## src/rtl/k12_alu_exec_pkg.sv

```systemverilog
// Shared K12 constants, ALU opcode encoding and the EX-stage request bundle.
package k12_alu_exec_pkg;
  localparam int K12_DWIDTH = 8;
  localparam int K12_NREGS  = 8;
  localparam int K12_RIDX_W = $clog2(K12_NREGS);
  localparam int K12_INST_W = 16;

  // Opcode lives in inst[15:12]; inst[11:0] carries immediates.
  typedef enum logic [3:0] {
    OP_ADD  = 4'h0,
    OP_SUB  = 4'h1,
    OP_AND  = 4'h2,
    OP_OR   = 4'h3,
    OP_XOR  = 4'h4,
    OP_SHL  = 4'h5,
    OP_SHR  = 4'h6,
    OP_MOV  = 4'h7,
    OP_LDI  = 4'h8,
    OP_CEQ  = 4'h9,
    OP_CLT  = 4'hA,
    OP_CLTS = 4'hB
  } k12_op_e;

  typedef struct packed {
    logic [K12_RIDX_W-1:0] rd;
    logic                  wb;
    logic                  pred;
    logic [K12_INST_W-1:0] inst;
  } k12_req_t;
endpackage

```

## src/rtl/k12_alu_exec_if.sv

```systemverilog
// Decode->EX request handshake and EX->consumer retire handshake.
interface k12_alu_exec_if;
  import k12_alu_exec_pkg::*;

  logic                  in_valid;
  logic                  in_ready;
  logic [K12_RIDX_W-1:0] in_rd;
  logic [K12_RIDX_W-1:0] in_rs;
  logic                  in_wb;
  logic                  in_pred;
  logic [K12_INST_W-1:0] in_inst;
  logic                  out_valid;
  logic                  out_ready;
  logic [K12_DWIDTH-1:0] out_res;
  logic                  out_cond;
  logic                  out_squash;

  modport slave (
    input  in_valid, in_rd, in_rs, in_wb, in_pred, in_inst, out_ready,
    output in_ready, out_valid, out_res, out_cond, out_squash
  );

  modport master (
    output in_valid, in_rd, in_rs, in_wb, in_pred, in_inst, out_ready,
    input  in_ready, out_valid, out_res, out_cond, out_squash
  );
endinterface

```

## src/rtl/k12_alu_exec_alu.sv

```systemverilog
// k12_alu: combinational 8-bit ALU; res plus one condition bit per opcode.
module k12_alu
  import k12_alu_exec_pkg::*;
(
  input  logic [K12_INST_W-1:0] inst,
  input  logic [K12_DWIDTH-1:0] a,
  input  logic [K12_DWIDTH-1:0] b,
  output logic [K12_DWIDTH-1:0] res,
  output logic                  cond
);
  k12_op_e  w_op;
  logic [2:0] w_sh;

  assign w_op = k12_op_e'(inst[15:12]);
  // inst[11] selects an immediate shift amount in inst[10:8] instead of b[2:0]
  assign w_sh = inst[11] ? inst[10:8] : b[2:0];

  always_comb begin
    res  = '0;
    cond = 1'b0;
    case (w_op)
      OP_ADD:  {cond, res} = {1'b0, a} + {1'b0, b};
      OP_SUB:  {cond, res} = {1'b0, a} - {1'b0, b};
      OP_AND:  begin res = a & b;      cond = ~|res; end
      OP_OR:   begin res = a | b;      cond = ~|res; end
      OP_XOR:  begin res = a ^ b;      cond = ~|res; end
      OP_SHL:  begin res = a << w_sh;  cond = ~|res; end
      OP_SHR:  begin res = a >> w_sh;  cond = ~|res; end
      OP_MOV:  begin res = b;          cond = ~|res; end
      OP_LDI:  begin res = inst[K12_DWIDTH-1:0]; cond = ~|res; end
      OP_CEQ:  begin res = a; cond = (a == b); end
      OP_CLT:  begin res = a; cond = (a < b); end
      OP_CLTS: begin res = a; cond = ($signed(a) < $signed(b)); end
      default: begin res = '0; cond = 1'b0; end
    endcase
  end
endmodule

```

## src/rtl/k12_alu_exec.sv

```systemverilog
// K12 execute/write-back stage: one EX slot, 8x8 register file with retire bypass, cond flag.
module k12_alu_exec
  import k12_alu_exec_pkg::*;
(
  input  logic                  clk,
  input  logic                  reset,
  k12_alu_exec_if.slave         bus,
  output logic                  cond_flag,
  input  logic [K12_RIDX_W-1:0] dbg_idx,
  output logic [K12_DWIDTH-1:0] dbg_data
);
  logic [K12_NREGS-1:0][K12_DWIDTH-1:0] r_regs;
  logic                  r_ex_valid;
  k12_req_t              r_ex;
  logic [K12_DWIDTH-1:0] r_ex_a;
  logic [K12_DWIDTH-1:0] r_ex_b;
  logic                  r_cond_flag;

  logic                  w_out_fire;
  logic                  w_in_fire;
  logic                  w_squash;
  logic                  w_wr;
  logic [K12_DWIDTH-1:0] w_res;
  logic                  w_cond;
  logic [K12_DWIDTH-1:0] w_op_a;
  logic [K12_DWIDTH-1:0] w_op_b;

  k12_alu u_alu (
    .inst (r_ex.inst),
    .a    (r_ex_a),
    .b    (r_ex_b),
    .res  (w_res),
    .cond (w_cond)
  );

  assign w_squash   = r_ex.pred & ~r_cond_flag;
  assign w_out_fire = r_ex_valid & bus.out_ready;
  assign w_wr       = w_out_fire & ~w_squash & r_ex.wb;
  assign bus.in_ready = ~r_ex_valid | w_out_fire;
  assign w_in_fire  = bus.in_valid & bus.in_ready;

  assign bus.out_valid  = r_ex_valid;
  assign bus.out_res    = w_res;
  assign bus.out_cond   = w_cond;
  assign bus.out_squash = w_squash;
  assign cond_flag      = r_cond_flag;
  assign dbg_data       = r_regs[dbg_idx];

  // A retire writing the register being read this same edge must win over the stale copy
  assign w_op_a = (w_wr && r_ex.rd == bus.in_rd) ? w_res : r_regs[bus.in_rd];
  assign w_op_b = (w_wr && r_ex.rd == bus.in_rs) ? w_res : r_regs[bus.in_rs];

  always_ff @(posedge clk or posedge reset) begin
    if (reset) begin
      r_regs <= '0;
    end else begin
      for (int i = 0; i < K12_NREGS; i++)
        if (w_wr && r_ex.rd == K12_RIDX_W'(i)) r_regs[i] <= w_res;
    end
  end

  always_ff @(posedge clk or posedge reset) begin
    if (reset) begin
      r_cond_flag <= 1'b0;
    end else if (w_out_fire && !w_squash) begin
      r_cond_flag <= w_cond;
    end
  end

  always_ff @(posedge clk or posedge reset) begin
    if (reset) begin
      r_ex_valid <= 1'b0;
      r_ex       <= '0;
      r_ex_a     <= '0;
      r_ex_b     <= '0;
    end else if (w_in_fire) begin
      r_ex_valid <= 1'b1;
      r_ex.rd    <= bus.in_rd;
      r_ex.wb    <= bus.in_wb;
      r_ex.pred  <= bus.in_pred;
      r_ex.inst  <= bus.in_inst;
      r_ex_a     <= w_op_a;
      r_ex_b     <= w_op_b;
    end else if (w_out_fire) begin
      r_ex_valid <= 1'b0;
    end
  end
endmodule
```

## src/flat_wrapper.sv

```systemverilog
// flat-port wrapper written by rule: the top's interface ports become plain ports
module k12_alu_exec_flat import k12_alu_exec_pkg::*;
  (clk, reset, cond_flag, dbg_idx, dbg_data, bus_in_valid, bus_in_rd, bus_in_rs, bus_in_wb, bus_in_pred, bus_in_inst, bus_out_ready, bus_in_ready, bus_out_valid, bus_out_res, bus_out_cond, bus_out_squash);
  k12_alu_exec_if bus_i ();
  input  logic clk;
  input  logic reset;
  output logic cond_flag;
  input  logic [K12_RIDX_W-1:0] dbg_idx;
  output logic [K12_DWIDTH-1:0] dbg_data;
  input wire logic [$bits(bus_i.in_valid)-1:0] bus_in_valid;
  input wire logic [$bits(bus_i.in_rd)-1:0] bus_in_rd;
  input wire logic [$bits(bus_i.in_rs)-1:0] bus_in_rs;
  input wire logic [$bits(bus_i.in_wb)-1:0] bus_in_wb;
  input wire logic [$bits(bus_i.in_pred)-1:0] bus_in_pred;
  input wire logic [$bits(bus_i.in_inst)-1:0] bus_in_inst;
  input wire logic [$bits(bus_i.out_ready)-1:0] bus_out_ready;
  output wire logic [$bits(bus_i.in_ready)-1:0] bus_in_ready;
  output wire logic [$bits(bus_i.out_valid)-1:0] bus_out_valid;
  output wire logic [$bits(bus_i.out_res)-1:0] bus_out_res;
  output wire logic [$bits(bus_i.out_cond)-1:0] bus_out_cond;
  output wire logic [$bits(bus_i.out_squash)-1:0] bus_out_squash;
  assign bus_i.in_valid = bus_in_valid;
  assign bus_i.in_rd = bus_in_rd;
  assign bus_i.in_rs = bus_in_rs;
  assign bus_i.in_wb = bus_in_wb;
  assign bus_i.in_pred = bus_in_pred;
  assign bus_i.in_inst = bus_in_inst;
  assign bus_i.out_ready = bus_out_ready;
  assign bus_in_ready = bus_i.in_ready;
  assign bus_out_valid = bus_i.out_valid;
  assign bus_out_res = bus_i.out_res;
  assign bus_out_cond = bus_i.out_cond;
  assign bus_out_squash = bus_i.out_squash;
  k12_alu_exec u_core (.clk(clk), .reset(reset), .bus(bus_i), .cond_flag(cond_flag), .dbg_idx(dbg_idx), .dbg_data(dbg_data));
endmodule
```

## config.mk

```make
export PLATFORM = asap7
export DESIGN_NAME = k12_alu_exec_flat
export DESIGN_NICKNAME = d
export VERILOG_FILES = /design/src/rtl/k12_alu_exec_pkg.sv /design/src/rtl/k12_alu_exec_if.sv /design/src/rtl/k12_alu_exec_alu.sv /design/src/rtl/k12_alu_exec.sv /design/src/flat_wrapper.sv
export SDC_FILE = /design/constraint.sdc
export NUM_CORES = 1
export LEC_CHECK = 0
export ABC_AREA = 1
export BUFFER_PORTS_ARGS = -buffer_cell BUFx4_ASAP7_75t_R
export CAP_MARGIN = 0
export CORE_ASPECT_RATIO = 1.5
export CORE_MARGIN = 1.2
export CORE_UTILIZATION = 35
export CORNER = WC
export DETAILED_ROUTE_END_ITERATION = 7
export PLACE_DENSITY = 0.59
export SYNTH_ARGS = -nofsm -noshare
export SYNTH_HDL_FRONTEND = slang
export SYNTH_HIERARCHICAL = 1
export SYNTH_MINIMUM_KEEP_SIZE = 0
export SYNTH_SLANG_ARGS = --single-unit
```

## constraint.sdc

```tcl
# times in ps, capacitances in fF
create_clock -name clk -period 760 [get_ports clk]
set_input_delay 76 -clock clk [delete_from_list [all_inputs] [get_ports clk]]
set_output_delay 76 -clock clk [all_outputs]
set_load 3 [all_outputs]
```

**Word-level counts from Yosys, hierarchy flattened**

Index checks and enable logic that the tools add are counted.

- Register bits after elaboration: 103
- Bits in latches: 0
- Bits in writable memories: 0
- Bits in read-only memories: 0
- Input bits: 31
- Output and inout bits: 21
- Logic and storage cells: 101
- Memories: 0

- $add $sub $neg: 2
- $mul: 0
- Div/mod/pow operators: 0
- Magnitude comparators: 5
- Equality and inequality tests: 21
- Shift-type cells: 2
- Multiplexer cells: 13
- Bitwise logic cells: 12
- Reduce and logical (&&, ||, !) cells: 30

Operator list:

| kind | number |
|---|---|
| $pmux 8 s10 | 1 |
| $bmux 8 s3 | 3 |
| $reduce_or 8->1 | 7 |
| $mux 8 | 5 |
| $eq 4x3->1 const B | 4 |
| $eq 4x4->1 const B | 4 |
| $lt 8x8->1 | 2 |
| $eq 3x3->1 const B | 4 |
| $lt 3x4->1 const B | 3 |
| $pmux 1 s12 | 1 |
| $logic_and 1x1->1 | 11 |
| $add 8x8->9 | 1 |
| $sub 8x8->9 | 1 |
| $and 8x8->8 | 1 |
| $eq 4x2->1 const B | 2 |
| $eq 8x8->1 | 1 |
| $logic_not 1->1 | 8 |
| $or 8x8->8 | 1 |
| $shl 8x3->8 | 1 |
| $shr 8x3->8 | 1 |
| $xor 8x8->8 | 1 |
| $eq 3x2->1 const B | 2 |
| $eq 3x3->1 | 2 |
| $and 1x1->1 | 5 |
| other kinds (10) | 13 |

**Longest topological paths before layout**

Gate-level depths: netlist of run 1.

- Word-level depth: 7
- Gate-level depth with buffers: 15
- Mapped depth without buffers: 14

**Modules after synthesis**

The synthesis of run 1 kept the hierarchy.

Modules (own cells, without submodules):

| module | instances | cells each | area an instance (um2) | sequential area each (um2) |
|---|---|---|---|---|
| k12_alu_exec | 1 | 865 | 110.516 | 39.045 |
| k12_alu | 1 | 389 | 38.316 | 0.000 |

**Worst setup path after synthesis of run 1**

Ideal clock, no wire load.

- Path kind: register to register
- Start point: reg u_core.r_ex_a[0]
- End point: reg u_core/r_regs[62] (netlist name)
- Setup time: 35.0 ps
- Data arrival time: 614.9 ps
- Data required time: 725.0 ps
- Path slack: 110.1 ps
- Stages on the path, launching flop included: 15
- Buffers on the path: 0
- Clock period less this slack: 649.9 ps
- Path through: DFFASRHQNx1 -> INVx1 -> INVx1 -> NAND2x1 -> INVx1 -> FAx1 -> AOI21x1 -> OAI21x1 -> AOI21x1 -> XOR2x2 -> NAND2x1 -> NAND3x1 -> INVx1 -> AND3x1 -> NOR2x1

- Longest elaborated chain between the ends: 2
- Elaborated cells between the ends (all ways): 5
- Those cells by class: add/sub (2); shift (2); mux (1)

RTL lines:

| element | line | text |
|---|---|---|
| from (decl) | k12_alu_exec.sv:15 | `logic [K12_DWIDTH-1:0] r_ex_a;` |
| from (signal assigned) | k12_alu_exec.sv:82 | `r_ex_a <= w_op_a;` |
| $add 8x8->9, or another cell as far along | k12_alu_exec_alu.sv:22 | `OP_ADD: {cond, res} = {1'b0, a} + {1'b0, b};` |
| $pmux 8 s10 (*) | k12_alu_exec_alu.sv:21 | `case (w_op)` |
| via bus_out_res[6] | flat_wrapper.sv:19 | `output wire logic [$bits(bus_i.out_res)-1:0] bus_out_res;` |
| to (signal, indexed assignment) | k12_alu_exec.sv:58 | `if (w_wr && r_ex.rd == K12_RIDX_W'(i)) r_regs[i] <= w_res;` |
| to (decl) | k12_alu_exec.sv:12 | `logic [K12_NREGS-1:0][K12_DWIDTH-1:0] r_regs;` |

The timed path passes the listed nets; every way through them passes the cells marked *.
A chain may end at the register's enable or synchronous reset.

**Final worst setup path of run 1**

- Start point: reg, netlist name u_core/r_ex[15]
- End point: out bus_out_res[5]

- Longest elaborated chain between the ends: 3
- Elaborated cells between the ends (all ways): 14
- Those cells by class: eq/ne (11); mux (1); reduce/logical (2)

RTL lines:

| element | line |
|---|---|
| $eq 4x4->1 | k12_alu_exec_alu.sv:21 |
| $reduce_or 3->1 (no source line) | - |
| $pmux 8 s10 (*) | k12_alu_exec_alu.sv:21 |
| to (decl) | flat_wrapper.sv:19 |

Every way passes the cells marked *; elsewhere a longest branch is shown, timed or not.

==> impl_metrics.toml, run 1 <==
[floorplanning]
die_area_um2 = 532
ioPinCount = 52
rows = 92
die_h_um = 27.7
coreArea_um2 = 417
start_util = 0.357
fp.dieW_um = 19.2

[detailed_routing]
ant_nets = 0
firstDrtPassIters = 3
drcViolationCount = 0
wirelength_um = 3950
vias_per_cell = 7.19
drt_iter0_markers = 224
post_drt_wl_per_cell_um = 2.53
vias = 11221

[timing]
setup_viol = 0
period_needed_ps = 737
fmax_mhz = 1360
holdWs_ps = 30.9
fin_crit_sh = 0.970
rsz0062_at_grt = "true"
worst_pin_slew_ps = 242
drv_slew = 0
clock_skew_ps = 9.73
relSlewSlack = 0.244
tns_ps = 0
hold_viol = 0

[grt]
grtUsagem2 = 0.177
m3_usage = 0.218
grt.total_usage = 0.0905
grt_max_degree = 62
grt-busiest-layer = "M3"
grtUsagem4 = 0.0171
overflow = 0
grt_pass1_wl_um = 5900
grt_pass1_vias = 10178

[synthesis]
syn_inst = 1254
ys_ff_latch = 103
synth_most_common_cell = "NOR2x1"
yosysWarnings = 34
synth_area_leaders = "DFFASRHQNx1 (26%), NOR2x1 (14%), OAI21x1 (12%)"
seq_area_frac_synth = 0.262
ys.flop_type = "DFFASRHQNx1"
synth_top_area_frac = 0.262
syn_area_per_cell_um2 = 0.119
synthArstFlopShare = 1.00
yosys.cell_types.count = 38
synth_area_leader_cell = "DFFASRHQNx1"
synth_common_cells = "NOR2x1 (244), OAI21x1 (157), AO21x1 (118), INVx1 (114), DFFASRHQNx1 (103)"
synth_area_um2 = 149

[power]
p_leak_uw = 1.48
pwr-share-seq = 0.326
clkPwrFrac = 0.115
p_int_uw = 406
p_sw_uw = 364
p_per_area_nw_per_um2 = 4760
combPwrFrac = 0.559
p_sw_frac = 0.472
ir_worst_vdd_uv = 1220

[clock_tree]
worstSkewPairLatency_ps = 88
clock_path_buffers = 2
clk_transition_reported_paths_ps = 31
cts_tree = "done"
htreeDepth = 3
cts_num_sinks = 103
cts-root-buf = "BUFx8"
numCtsBuffers = 9

[worst_hold_path]
min_path_type = "primary input to register"
min_from = "bus_in_inst[3]"
hold_path_depth = 2
whs_endpoint = "u_core/r_ex[3]"

[final_layout]
syn_to_final_growth_pct = 8.89
insertedDiodeCount = 0
drive_gt1_frac = 0.183
layout.nets = 1404

[place]
hpwlAfterDp_um = 2890
place_congestion = 0.598
io_buffer_count = 51

[run]
maxCapViolCount = 0

[run_status]
outcome = "complete, no violations"

[critical_path]
crit_type = "register to primary output"
reg2reg_slack_ps = 89
reg2reg_depth = 14
crit_fanout = 6
arrival_ps = 661
r2r_end = "u_core/r_regs[54]"
startpoint_type = "register"
reg2reg_from = "u_core/r_ex[12]"
endpoint_kind = "primary output"
required_ps = 684
[cell families after synthesis]
| group | after synthesis | share of synthesized area |
|---|---|---|
| AND/OR/NAND/NOR | 471 | 0.295 |
| AO/OA/AOI/OAI | 455 | 0.332 |
| buffers and inverters | 204 | 0.0883 |
| flip-flops | 103 | 0.262 |
| XOR/XNOR | 17 | 0.0183 |
| adder cells (fa/ha/maj) | 3 | 0.00362 |
| other | 1 | 0.000294 |
[registers in the layout (all words and copies together) (netlist names)]
name and cells:
u_core/r_ex_a 8, u_core/r_ex_b 8, u_core/r_ex 21, u_core/cond_flag 1, u_core/bus.out_valid 1, u_core/r_regs 64
[per-layer routing]
layer / wire length (um) / up-vias / part of all wire
M7: 0 / - / 0
M4: 226 / 72 / 0.057
M1: - / 4284 / -
M6: 0 / 0 / 0
M2: 1320 / 6384 / 0.33
M3: 2300 / 481 / 0.58
M5: 98 / 0 / 0.025
[cells in the final DEF (no fill, tap or decap), types with 51 or more instances in the layout]
cell type    count
BUFx4           51
INVx1          107
AND3x1          73
NAND2x1         92
OA21x2          78
AO21x1         118
DFFASRHQNx1    103
AOI21x1         68
TIEHIx1        103
OAI21x1        157
NOR2x1         240
[worst max-delay path by stage]
stage	start	slack [ps]	endpoint
2_1_floorplan	u_core/r_ex_a[0]	110	u_core/r_regs[62]
5_1_grt	u_core/r_ex[14]	-2	bus_out_res[7]
3_5_place_dp	u_core/r_ex_a[0]	66	u_core/r_regs[54]
3_3_place_gp	u_core/r_ex_a[0]	74	u_core/r_regs[6]
6_report	u_core/r_ex[15]	23	bus_out_res[5]
4_1_cts	u_core/r_ex[15]	4	bus_out_res[5]
[final cells by class]
cell class	instances	area, um2
Fill cell	2133	255
Multi-Input combinational cell	946	96.8
Sequential cell	103	39.0
Timing Repair Buffer	77	7.29
Inverter	131	6.23
Tap cell	184	5.37
Tie cell	103	4.51
Clock buffer	10	1.75
Clock inverter	6	1.05
[repair_timing]
action                                 4_1_cts  5_1_grt
setup buffers                                0        7
setup endpoints to repair                    4        5
hold buffers                                 0        0
gates resized for setup                      3        7
pin swaps                                    0        3
endpoints found under the hold margin        0        0
[power groups by stage]
stage	clock, uW	combinational [uW]	sequential (uW)
global route	94.8	452	255
global placement	0	424	254
floorplan	0	372	242
detailed placement	0	427	255
finish	88.9	431	252
CTS	90.6	428	251
[worst max-delay path, cell delays in order (launching register included)]
cell,delay [ps]
DFFASRHQNx1,100
INVx1,56
NOR2x1,50
INVx1,58
NOR2x2,49
INVx1,49
OAI22x1,25
OR3x1,56
NOR3x1,26
NAND3x1,43
BUFx4,63
[stage by stage]
stage	utilization	cells	total power [uW]	setup slack (ps)	area, um2
5_1_grt	0.389	1560	802	-1.84	162
3_3_place_gp	0.380	1537	678	73.9	158
2_1_floorplan	-	1356	614	110	153
3_5_place_dp	0.380	1537	681	66.0	158
6_report	0.389	1560	772	22.7	162
4_1_cts	0.387	1553	770	4.33	161
No activity file was read; power rests on OpenSTA's default activity.
==> run 2, diff against run 1 <==
--- a/config.mk
+++ b/config.mk
@@ -13,7 +13,7 @@
 export CORE_UTILIZATION = 35
 export CORNER = WC
 export DETAILED_ROUTE_END_ITERATION = 7
-export PLACE_DENSITY = 0.59
+export PLACE_DENSITY = 0.6
 export SYNTH_ARGS = -nofsm -noshare
 export SYNTH_HDL_FRONTEND = slang
 export SYNTH_HIERARCHICAL = 1
==> constraint.sdc (replaced) <==
# times in ps, capacitances in fF
create_clock -name clk -period 650 [get_ports clk]
set_input_delay 65 -clock clk [delete_from_list [all_inputs] [get_ports clk]]
set_output_delay 65 -clock clk [all_outputs]
set_load 3 [all_outputs]
==> impl_metrics.toml, run 2 (same netlist as run 1, synthesis figures left out) <==
[run_status]
outcome = "finished, violations left"
violations = "setup timing"

[final_layout]
drive_gt1_frac = 0.228
final_common_cell = "NOR2x1"
max_flop_register = "u_core/r_regs"
multi_input_area_um2 = 97.2
insertedDiodeCount = 0
final_core_util = 0.402
finalNonFillerCells = 1619
syn_to_final_growth_pct = 12.7
layout.nets = 1463
n_fill_cell = 2240
mostFrequentLayoutCells = "NOR2x1 (240), OAI21x1 (157), AO21x1 (117), DFFASRHQNx1 (103), TIEHIx1 (103)"
largest_registers = "u_core/r_regs: 64 flops, u_core/r_ex: 21 flops"
largest_reg_flops = 64
regArea_um2 = 39.0

[grt]
overflow = 0
grt_pass1_wl_um = 6010
grt.total_usage = 0.0911
grt_max_degree = 59
grt_pass1_vias = 10750

[floorplanning]
rows = 92
ioPinCount = 52
fp.dieW_um = 19.2
start_util = 0.357
die_h_um = 27.7
die_area_um2 = 532
coreArea_um2 = 417

[critical_path]
crit_type = "register to primary output"
reg2reg_from = "u_core/r_ex[11]"
reg2reg_slack_ps = 26
endpoint_kind = "primary output"
startpoint_type = "register"
crit_fanout = 8
reg2reg_depth = 16
arrival_ps = 589
required_ps = 585
r2r_end = "u_core/r_regs[22]"

[timing]
drv_slew = 0
holdWs_ps = 18.7
fin_crit_sh = 1.01
period_needed_ps = 654
worst_pin_slew_ps = 241
relSlewSlack = 0.248
rsz0062_at_grt = "true"
setup_viol = 2
hold_viol = 0
fmax_mhz = 1530
finalWorstSetupSlack_ps = -4.08
clock_skew_ps = 8.07

[detailed_routing]
drcViolationCount = 0
vias = 11639
wirelength_um = 3990
ant_nets = 0
post_drt_wl_per_cell_um = 2.47
wl_m2_um = 1330
firstDrtPassIters = 4
m3_wirelength_um = 2280
vias_per_cell = 7.19
m4RoutedLength_um = 250
drt_iter0_markers = 236

[power]
p_leak_uw = 1.58
ir_worst_vdd_uv = 1600
power_uw = 945
p_per_area_nw_per_um2 = 5630

[clock_tree]
htreeDepth = 3
cts_tree = "done"
worstSkewPairLatency_ps = 85
cts_hold_buffers = 0
clk_transition_reported_paths_ps = 33
clock_path_buffers = 2
numCtsBuffers = 9
cts_num_sinks = 103
cts-root-buf = "BUFx8"

[place]
dpl.cell_count = 1568
hpwlAfterDp_um = 2930
place_ws_ps = 9.67
io_buffer_count = 51
place_congestion = 0.631

[worst_hold_path]
hold_path_depth = 2
min_path_type = "primary input to register"
whs_endpoint = "u_core/r_ex[8]"
min_from = "bus_in_inst[8]"

[run]
maxCapViolCount = 0
[run 2: cell count changes in the layout (fill, tap and decap cells not counted), moves of 2 or more]
cell     previous run  this run
BUFx10              0         2
NAND2x2            10        14
NAND2x1            92        88
BUFx5               4         2
INVx2              19        27
BUFx6f              0        12
BUFx3               1        12
BUFx2              21        63
BUFx4f              0         3
INVx1             107        98
BUFx4              51        43
INVx4               5         7
[run 2: cell type report]
class | count | share of cell area
Timing Repair inverter | 1 | 0.000435
Tie cell | 103 | 0.0269
Inverter | 131 | 0.0382
Tap cell | 184 | 0.0320
Clock inverter | 4 | 0.00374
Sequential cell | 103 | 0.233
Clock buffer | 12 | 0.0129
Multi-Input combinational cell | 946 | 0.580
Timing Repair Buffer | 135 | 0.0737
[run 2: per-layer routing]
metal | up-vias | part of all wire | GRT usage
M7 | - | 0 | 0
M6 | 0 | 0 | 0
M5 | 0 | 0.034 | 0.0251
M4 | 83 | 0.063 | 0.0187
M3 | 574 | 0.57 | 0.216
M2 | 6581 | 0.33 | 0.177
M1 | 4401 | - | -
[run 2: worst max-delay path by stage]
stage                         to  cells after the start             start
3_5_place_dp   u_core/r_regs[56]                     11   u_core/r_ex[15]
4_1_cts           bus_out_res[4]                     10    u_core/r_ex[8]
5_1_grt             bus_out_cond                     14   u_core/r_ex[11]
2_1_floorplan  u_core/r_regs[62]                     14  u_core/r_ex_a[0]
3_3_place_gp   u_core/r_regs[56]                     11   u_core/r_ex[15]
6_report            bus_out_cond                     13   u_core/r_ex[11]
[run 2: critical path, cell delays in order (launching register included)]
cell and delay, ps:
DFFASRHQNx1 102, INVx1 26, BUFx6f 40, INVx5 17, NAND2x2 39, BUFx3 41
AOI21x1 25, OR3x1 56, AOI21x1 30, NAND2x1 23, NOR2x1 19, AOI21x1 18
NAND2x1 28, BUFx6f 33
[run 2: timing repair]
action	in CTS	in global routing
pin swaps	12	24
endpoints found under the setup margin	9	18
gates resized for setup	30	22
cloned	1	0
setup buffers	19	15
endpoints found under the hold margin	0	0
[run 2: metrics by stage]
stage          setup TNS (ps)  cell area [um2]
5_1_grt                 -88.1              168
2_1_floorplan               0              153
3_5_place_dp                0              161
4_1_cts                 -30.5              166
6_report                -5.83              168
3_3_place_gp                0              161
[run 2: where the power goes]
part | internal, uW | total, uW | leakage, uW | switching [uW]
Combinational | 231 | 541 | 1.26 | 309
Sequential | 222 | 295 | 0.275 | 72.1
Clock | 54.2 | 109 | 0.0485 | 54.7
==> run 3, diff against run 2 <==
--- a/config.mk
+++ b/config.mk
@@ -13,7 +13,7 @@
 export CORE_UTILIZATION = 35
 export CORNER = WC
 export DETAILED_ROUTE_END_ITERATION = 7
-export PLACE_DENSITY = 0.6
+export PLACE_DENSITY = 0.59
 export SYNTH_ARGS = -nofsm -noshare
 export SYNTH_HDL_FRONTEND = slang
 export SYNTH_HIERARCHICAL = 1
==> constraint.sdc (replaced) <==
# times in ps, capacitances in fF
create_clock -name clk -period 810 [get_ports clk]
set_input_delay 81 -clock clk [delete_from_list [all_inputs] [get_ports clk]]
set_output_delay 81 -clock clk [all_outputs]
set_load 3 [all_outputs]
==> impl_metrics.toml, run 3 (same netlist as run 1, synthesis figures left out) <==
[run_status]
outcome = "complete, no violations"

[grt]
overflow = 0
grtUsagem2 = 0.181
grt_pass1_vias = 10222
grt.total_usage = 0.0902
grt_pass1_wl_um = 5890
grt-busiest-layer = "M3"
grtUsagem4 = 0.0144
grt_max_degree = 69
m3_usage = 0.215

[timing]
fmax_mhz = 1280
fin_crit_sh = 0.966
worst_pin_slew_ps = 280
setup_viol = 0
finalWorstSetupSlack_ps = 27.9
relSlewSlack = 0.125
rsz0062_at_grt = "false"
drv_slew = 0
hold_viol = 0
period_needed_ps = 782
tns_ps = 0
clock_skew_ps = 8.33

[floorplanning]
fp.dieW_um = 19.2
rows = 92
die_h_um = 27.7
ioPinCount = 52
coreArea_um2 = 417
start_util = 0.357
die_area_um2 = 532

[clock_tree]
cts_num_sinks = 103
numCtsBuffers = 9
htreeDepth = 3
cts_tree = "done"
cts_resized = 0
cts_setup_buffers = 0
cts_hold_buffers = 0
worstSkewPairLatency_ps = 86
cts-root-buf = "BUFx8"
clock_path_buffers = 2
clk_transition_reported_paths_ps = 32

[power]
power_uw = 719
p_per_area_nw_per_um2 = 4490
p_leak_uw = 1.45
ir_worst_vdd_uv = 1180

[critical_path]
max_stage_delay_ps = 103
reg2reg_depth = 12
required_ps = 729
arrival_ps = 701
cp_num_buf_inv = 4
reg2reg_slack_ps = 113
crit_chain = "INVx1 -> NOR2x1 -> INVx1 -> NOR2x1 -> INVx1 -> OAI22x1 -> OR3x1 -> NOR3x1 -> NAND3x1 -> BUFx4"
r2r_end = "u_core/r_regs[4]"
crit_fanout = 6
crit_top_cell = "INVx1"
cpLargestDelayFamily = "simple AND/OR/NAND/NOR gates"
endpoint_kind = "primary output"
startpoint_type = "register"
cp.depth = 10
crit_type = "register to primary output"
cp-startpoint = "u_core/r_ex[15]"
reg2reg_from = "u_core/r_ex[15]"
cpMaxStageDelayCell = "DFFASRHQNx1"

[final_layout]
largest_reg_flops = 64
final_core_util = 0.384
max_flop_register = "u_core/r_regs"
fin_area_um2 = 160
regArea_um2 = 39.0
n_fill_cell = 2188
syn_to_final_growth_pct = 7.68
largest_registers = "u_core/r_regs: 64 flops, u_core/r_ex: 21 flops"
drive_gt1_frac = 0.169
layout.nets = 1391
insertedDiodeCount = 0
final_common_cell = "NOR2x1"
mostFrequentLayoutCells = "NOR2x1 (244), OAI21x1 (157), AO21x1 (118), INVx1 (112)"
multi_input_area_um2 = 96.6

[detailed_routing]
vias = 11294
drcViolationCount = 0
wirelength_um = 3960
firstDrtPassIters = 4
drt_iter0_markers = 198
post_drt_wl_per_cell_um = 2.56
ant_nets = 0
vias_per_cell = 7.30

[worst_hold_path]
min_path_type = "primary input to async pin"

[run]
maxCapViolCount = 0

[place]
place_ws_ps = 126
hpwlAfterDp_um = 2890
io_buffer_count = 51
placed_area_um2 = 158
place_congestion = 0.614
## run 3: cell count changes in the layout (fill, tap and decap cells not counted), moves of 3 or more
cell and change:
NOR2x2 -4, NAND2x1 +4, NOR2x1 +4, BUFx4f -3, NAND2x2 -4, BUFx4 +8, BUFx3 -11, BUFx2 -52
INVx6 +3, BUFx6f -12, INVx1 +14, INVx2 -13
## run 3: power by group
group	total (uW)	internal (uW)	leakage, uW	switching [uW]
Sequential	236	178	0.275	57.3
Clock	81.8	36.9	0.0428	44.9
Combinational	401	163	1.13	237
Total	719	379	1.45	339
## run 3: how the worst max path moves through the flow
| stage | to |
|---|---|
| after floorplan | u_core/r_regs[62] |
| after global placement | u_core/r_regs[63] |
| after detailed placement | u_core/r_regs[63] |
| after CTS | bus_out_res[5] |
| after global routing | bus_out_cond |
| final | bus_out_res[5] |
## run 3: per-layer routing
metal | vias up | routed length [um] | share of wire
M7 | - | 0 | 0
M4 | 80 | 209 | 0.053
M1 | 4260 | - | -
M2 | 6477 | 1390 | 0.35
M6 | 0 | 0 | 0
M3 | 475 | 2270 | 0.57
M5 | 2 | 98 | 0.025
## run 3: layout make-up
class	count	share of cell area
tie cells	103	0.0281
inverters	131	0.0384
multi-input cells	946	0.603
repair buffers	64	0.0390
clock inverters	5	0.00318
well taps	184	0.0335
clock buffers	11	0.0114
flip-flops and latches	103	0.244
## run 3: through the flow
step	hold WS [ps]	std cells
after floorplan	87.6	1356
after global placement	113	1531
after detailed placement	113	1531
after CTS	30.3	1547
after global routing	25.5	1547
final	28.9	1547
